==> config.mk <==
export PLATFORM = ihp-sg13g2
export DESIGN_NAME = risci_scoreboard
export DESIGN_NICKNAME = d
export VERILOG_FILES = /design/src/rtl/risci_pkg.sv /design/src/rtl/risci_scoreboard_entry.sv /design/src/rtl/risci_scoreboard.sv
export SDC_FILE = /design/constraint.sdc
export NUM_CORES = 1
export LEC_CHECK = 0
export BUFFER_PORTS_ARGS = -buffer_cell sg13g2_buf_2
export CORE_ASPECT_RATIO = 0.7
export CORE_MARGIN = 18
export CORE_UTILIZATION = 50
export DETAILED_ROUTE_END_ITERATION = 16
export GPL_TIMING_DRIVEN = 0
export PLACE_DENSITY_LB_ADDON = 0.15
export SYNTH_ARGS = -nofsm -noshare
export SYNTH_HDL_FRONTEND = slang
export SYNTH_SLANG_ARGS = --single-unit
export TNS_END_PERCENT = 100
==> constraint.sdc <==
create_clock -name clk -period 2.6 [get_ports clk]
set_input_delay 0.13 -clock clk [delete_from_list [all_inputs] [get_ports clk]]
set_output_delay 0.13 -clock clk [all_outputs]
set_load 0.05 [all_outputs]
==> src/rtl/risci_pkg.sv <==
`default_nettype none
// +----------------------------------------------------------------------------+
// | risci_pkg                                                                  |
// | Shared register-file constants and types for the risci pipeline.          |
// | Rev 1.0                                                                    |
// +----------------------------------------------------------------------------+
package risci_pkg;

    localparam int c_XN   = 64;
    localparam int c_XWDT = 6;

    typedef logic [c_XWDT-1:0] reg_idx_t;
    typedef logic [c_XN-1:0]   reg_mask_t;

    // Bits needed to hold a count in 0..n inclusive.
    function automatic int cnt_width(input int n);
        return (n < 1) ? 1 : $clog2(n + 1);
    endfunction

endpackage
`default_nettype wire

==> src/rtl/risci_scoreboard_entry.sv <==
`default_nettype none
// +----------------------------------------------------------------------------+
// | risci_scoreboard_entry                                                     |
// | Per-register saturating up/down count of outstanding writes.              |
// | Rev 1.0                                                                    |
// +----------------------------------------------------------------------------+
module risci_scoreboard_entry
    import risci_pkg::*;
#(
    parameter int CNTW = 2,
    parameter int DECW = 2
) (
    input  logic            clk,
    input  logic            rst,
    input  logic            flush,
    input  logic            inc,
    input  logic [DECW-1:0] dec,
    output logic [CNTW-1:0] count,
    output logic            underflow,
    output logic            overflow
);

    localparam int c_EW = ((CNTW + 1) > DECW) ? (CNTW + 1) : DECW;
    localparam logic [c_EW-1:0] c_MAX = c_EW'((1 << CNTW) - 1);

    logic [CNTW-1:0] r_count;
    logic [CNTW-1:0] w_next;
    logic [c_EW-1:0] w_up;
    logic [c_EW-1:0] w_dec;
    logic [c_EW-1:0] w_res;

    // Net the increment against all clears at extended width before clamping.
    always_comb begin
        w_up      = c_EW'(r_count) + c_EW'(inc);
        w_dec     = c_EW'(dec);
        w_res     = '0;
        w_next    = r_count;
        underflow = 1'b0;
        overflow  = 1'b0;
        if (flush) begin
            w_next = '0;
        end else if (w_dec > w_up) begin
            underflow = 1'b1;
            w_next    = '0;
        end else begin
            w_res = w_up - w_dec;
            if (w_res > c_MAX) begin
                overflow = 1'b1;
                w_next   = c_MAX[CNTW-1:0];
            end else begin
                w_next = w_res[CNTW-1:0];
            end
        end
    end

    always_ff @(posedge clk) begin
        if (rst) begin
            r_count <= '0;
        end else begin
            r_count <= w_next;
        end
    end

    assign count = r_count;

endmodule
`default_nettype wire

==> src/rtl/risci_scoreboard.sv <==
`default_nettype none
// +----------------------------------------------------------------------------+
// | risci_scoreboard                                                           |
// | Counting register-lock scoreboard: multi-source stall verdict, multi-port  |
// | writeback clear. Define RISCI_SCOREBOARD_FWD_EN to let same-cycle clears   |
// | release waiting sources combinationally.                                   |
// | Rev 1.0                                                                    |
// +----------------------------------------------------------------------------+
module risci_scoreboard
    import risci_pkg::*;
#(
    parameter int XN   = c_XN,
    parameter int XWDT = c_XWDT,
    parameter int NRD  = 3,
    parameter int NWB  = 2,
    parameter int CNTW = 2
) (
    input  logic                clk,
    input  logic                rst,
    input  logic                flush,
    input  logic                issue_valid,
    input  logic [NRD*XWDT-1:0] issue_rs,
    input  logic [NRD-1:0]      issue_rs_en,
    input  logic [XWDT-1:0]     issue_rd,
    input  logic                issue_rd_en,
    output logic                stall,
    output logic                issue_fire,
    input  logic [NWB-1:0]      clr_valid,
    input  logic [NWB*XWDT-1:0] clr_rd,
    output logic [XN-1:0]       busy,
    output logic                err_underflow,
    output logic                err_overflow
);

    localparam int c_DECW = cnt_width(NWB);
    localparam int c_EW   = (CNTW > c_DECW) ? CNTW : c_DECW;
    localparam logic [CNTW-1:0] c_CNT_MAX = CNTW'((1 << CNTW) - 1);

    logic [CNTW-1:0]   w_count [XN];
    logic [CNTW-1:0]   w_eff   [XN];
    logic [c_DECW-1:0] w_dec   [XN];
    logic [XN-1:0]     w_set;
    logic [XN-1:0]     w_uf;
    logic [XN-1:0]     w_of;
    logic              w_src_haz;
    logic              w_dst_haz;
    logic              w_stall;
    logic              w_fire;
    logic              r_err_uf;
    logic              r_err_of;

    // Number of writeback ports releasing each register this cycle.
    always_comb begin
        for (int r = 0; r < XN; r++) begin
            w_dec[r] = '0;
        end
        for (int r = 1; r < XN; r++) begin
            for (int k = 0; k < NWB; k++) begin
                if (clr_valid[k] && (clr_rd[k*XWDT +: XWDT] == XWDT'(r))) begin
                    w_dec[r] = w_dec[r] + c_DECW'(1);
                end
            end
        end
    end

    always_comb begin
        for (int r = 0; r < XN; r++) begin
`ifdef RISCI_SCOREBOARD_FWD_EN
            if (c_EW'(w_dec[r]) >= c_EW'(w_count[r])) begin
                w_eff[r] = '0;
            end else begin
                w_eff[r] = CNTW'(c_EW'(w_count[r]) - c_EW'(w_dec[r]));
            end
`else
            w_eff[r] = w_count[r];
`endif
        end
    end

    always_comb begin
        w_src_haz = 1'b0;
        for (int i = 0; i < NRD; i++) begin
            if (issue_rs_en[i] && (issue_rs[i*XWDT +: XWDT] != '0) &&
                (w_eff[issue_rs[i*XWDT +: XWDT]] != '0)) begin
                w_src_haz = 1'b1;
            end
        end
        // Saturated destination back-pressures rather than overflowing.
        w_dst_haz = issue_rd_en && (issue_rd != '0) && (w_eff[issue_rd] == c_CNT_MAX);
        w_stall   = issue_valid && (flush || w_src_haz || w_dst_haz);
        w_fire    = issue_valid && !w_stall;
    end

    always_comb begin
        w_set = '0;
        for (int r = 1; r < XN; r++) begin
            w_set[r] = w_fire && issue_rd_en && (issue_rd == XWDT'(r));
        end
    end

    generate
        for (genvar r = 0; r < XN; r++) begin : g_entry
            if (r == 0) begin : g_zero
                assign w_count[r] = '0;
                assign w_uf[r]    = 1'b0;
                assign w_of[r]    = 1'b0;
            end else begin : g_cnt
                risci_scoreboard_entry #(
                    .CNTW (CNTW),
                    .DECW (c_DECW)
                ) u_entry (
                    .clk       (clk),
                    .rst       (rst),
                    .flush     (flush),
                    .inc       (w_set[r]),
                    .dec       (w_dec[r]),
                    .count     (w_count[r]),
                    .underflow (w_uf[r]),
                    .overflow  (w_of[r])
                );
            end
            assign busy[r] = (w_count[r] != '0);
        end
    endgenerate

    always_ff @(posedge clk) begin
        if (rst) begin
            r_err_uf <= 1'b0;
            r_err_of <= 1'b0;
        end else begin
            if (|w_uf) begin
                r_err_uf <= 1'b1;
            end
            if (|w_of) begin
                r_err_of <= 1'b1;
            end
        end
    end

    assign stall         = w_stall;
    assign issue_fire    = w_fire;
    assign err_underflow = r_err_uf;
    assign err_overflow  = r_err_of;

endmodule
`default_nettype wire

==> reports/results.ini <==
[layout]
final_net_count = 2788
stdcell_area_um2 = 35700
syn_to_final_growth_pct = 22.8
fin_cells = 2741
drive_gt1_share_pct = 18.2
n_antenna_cell = 0

[global_routing]
grt_pass1_wl_um = 159000
grt-ovfl-total = 0
grtUsageTotal_pct = 19.4
grt_pass1_vias = 18100
grt_antenna_before_repair = 0
grt_max_degree = 17

[pwr]
power_density_nw_per_um2 = 200
p_leak_nw = 1590
ir_drop_uv = 11300

[sta]
fin_crit_sh_pct = 127
worst_slew_pin_slew_ns = 0.670
hold_violations = 0
clock.fmax_mhz = 302
min_period_ns = 3.31
finalMaxSlewViolations = 0
skew_ns = 0.00997
rsz0062_at_grt = true
final-setup-viol-count = 96
drv_fanout = 1
maxSlewHeadroom_pct = 73.3
layout_setup_ws_ns = -0.710

[floorplan]
start_util_pct = 50.4
core_um2 = 57600
dieHeight_um = 238
io_pins = 114
dieWidth_um = 324
die_area_um2 = 77000
tap_cells = 0
row_count = 53

[placed_design]
placed_area_um2 = 31200
place_congestion = 0.687
placed_cells = 2577
place.port_buffers = 81
dp_hpwl_um = 93500

[cts]
path_clk_slew_ns = 0.02
cts_htree_levels = 5
clock_latency_ns = 0.30
clk_path_buf_depth = 3
cts.sinks = 127
numCtsBuffers = 49
cts_tree = built
clockRootBuffer = buf_16

[logic_synthesis]
netlist_area_um2 = 29000
yosysUniqueCellTypes = 39
synthCells = 2297
synth_area_leaders = dfrbpq_1 21%, nor2_1 8.1%, mux4_1 7.2%
synth_warnings = 1
yosysTopAreaCellShare_pct = 21.4
synth_top_cell_by_area = dfrbpq_1
dominantRegCellSynth = dfrbpq_1
yosysSeqAreaShare_pct = 21.4
synth_seq_cells = 127
syn_avg_cell_area_um2 = 12.6

[run]
max_cap_violations = 0

[routing]
wl_per_cell_um = 42.5
drt-initial-drc-count = 2356
antenna_left = 0
vias = 19600
routed_wirelength_um = 116000
drc = 0
drtPass1Iterations = 8
vias_per_cell = 7.14

[worst_setup_path]
worst-path-max-fanout = 8
r2r-end = err_underflow
crit_path_start_kind = primary input
worstSetupPathType = in2reg
r2r_cells = 19
arrival_ns = 3.48
r2r_slack_ns = -0.70
r2r-start = g_entry[50].g_cnt.u_entry.count[1]
startpoint = issue_rd[3]
cp.required_ns = 2.77
cp-end-kind = flip-flop

[outcome]
status = complete, but fails checks
violations = max-fanout violations, negative setup slack

[worst_hold_path]
hold-path-endpoint = err_underflow
min_path_type = in2reg
hold_depth = 4
hold_start = rst

[stage by stage]
step	setup TNS, ns	hold slack (ns)	total power, W	utilization [%]	setup slack (ns)
floorplan	0	0.260	0.00310	-	0.192
global placement	-16.13	0.313	0.00329	53.3	-0.955
detailed placement	-134.07	0.315	0.00333	54.2	-2.06
CTS	-2.14	0.0764	0.00706	60.4	-0.477
global route	-18.95	0.101	0.00724	61.9	-0.711
finish	-12.59	0.134	0.00713	61.9	-0.710
[logic make-up (layout without fill, tap and decap cells)]
group	Yosys count	after routing	synth area share, %
and+or+nand+nor	1085	1085	33.1
buffers and inverters	437	754	13.8
other	2	129	0.0500
muxes	92	92	9.53
xor gates and xnor gates	191	191	9.55
AOI/OAI and AO/OA	363	363	12.5
DFF	127	127	21.4
[placed cells by master, fill, tap and decap left out, drive strengths merged, types with 12 or more instances in the layout]
cell      n
a221oi   34
dfrbpq  127
nor4     31
nor3    123
xor2     61
nand3b   22
and4     21
nand4    30
xnor2   130
nand2   197
and3     13
a21oi   124
nand3    79
mux4     55
or2      31
and2     40
nor2b    70
nand2b   43
inv     122
nor2    366
mux2     37
or4      12
buf     632
a22oi    44
a21o     21
tiehi   127
o21ai   140
[cell usage after synthesis (37+ instances only)]
cell type / number
a21oi_1: 123
a22oi_1: 44
and2_1: 40
buf_1: 176
buf_2: 55
buf_4: 58
dfrbpq_1: 127
inv_1: 102
mux2_1: 37
mux4_1: 55
nand2_1: 197
nand2b_1: 43
nand3_1: 79
nor2_1: 324
nor2_2: 42
nor2b_1: 69
nor3_1: 105
o21ai_1: 140
xnor2_1: 130
xor2_1: 61
[critical path: stages]
cell and delay [ns]:
buf_2 0.15, nor2_1 0.09, buf_2 0.11, buf_1 0.22, nand2_1 0.36, o21ai_1 0.17
or4_1 0.15, nor3_1 0.05, o21ai_1 0.08, buf_2 0.14, nand4_1 0.25, buf_4 0.18
buf_16 0.08, buf_16 0.08, buf_16 0.07, buf_16 0.07, o21ai_1 0.13, o21ai_1 0.09
or4_1 0.28, nor4_2 0.27, and4_1 0.25, a21oi_2 0.07
[registers in the layout, summed over array words and instances, names as in the netlist]
register and cells:
g_entry.g_cnt.u_entry.count 126, err_underflow 1
[layout make-up]
cell class	instances	area, um2
multi-input combinational	1731	19200
tie	129	936
timing repair buffer	282	2970
inverter	121	704
clock inverter	1	5.44
buffer	301	3420
sequential	127	6230
fill	3172	21900
clock buffer	49	2220
[worst max-delay path by stage]
stage	to	cells past startpoint	slack, ns
after floorplan	err_underflow	18	0.19
after global placement	err_underflow	19	-0.95
after detailed placement	err_underflow	23	-2.06
after CTS	err_underflow	20	-0.48
after global routing	err_underflow	23	-0.71
final	err_underflow	22	-0.71
[layer usage]
| layer | vias to the layer above | wire [um] | track usage [%] |
|---|---|---|---|
| Metal2 | 8913 | 42600 | 38.7 |
| Metal3 | 1769 | 52200 | 33.0 |
| Metal5 | - | 5800 | 2.25 |
| Metal4 | 326 | 15900 | 4.49 |
| Metal1 | 8573 | - | - |
[timing repair]
item | 4_1_cts | 5_1_grt
pin swaps | 73 | 79
setup endpoints to repair | 129 | 113
setup buffers | 72 | 64
hold buffers | 0 | 0
gates resized for setup | 145 | 79
[where the power goes]
| part | switching (W) | internal [W] |
|---|---|---|
| Combinational | 0.000448 | 0.000295 |
| Sequential | 0.00000214 | 0.00266 |
| Clock | 0.000994 | 0.00273 |
| Total | 0.00144 | 0.00568 |
Note: power is estimated with default switching activity, not from simulation.
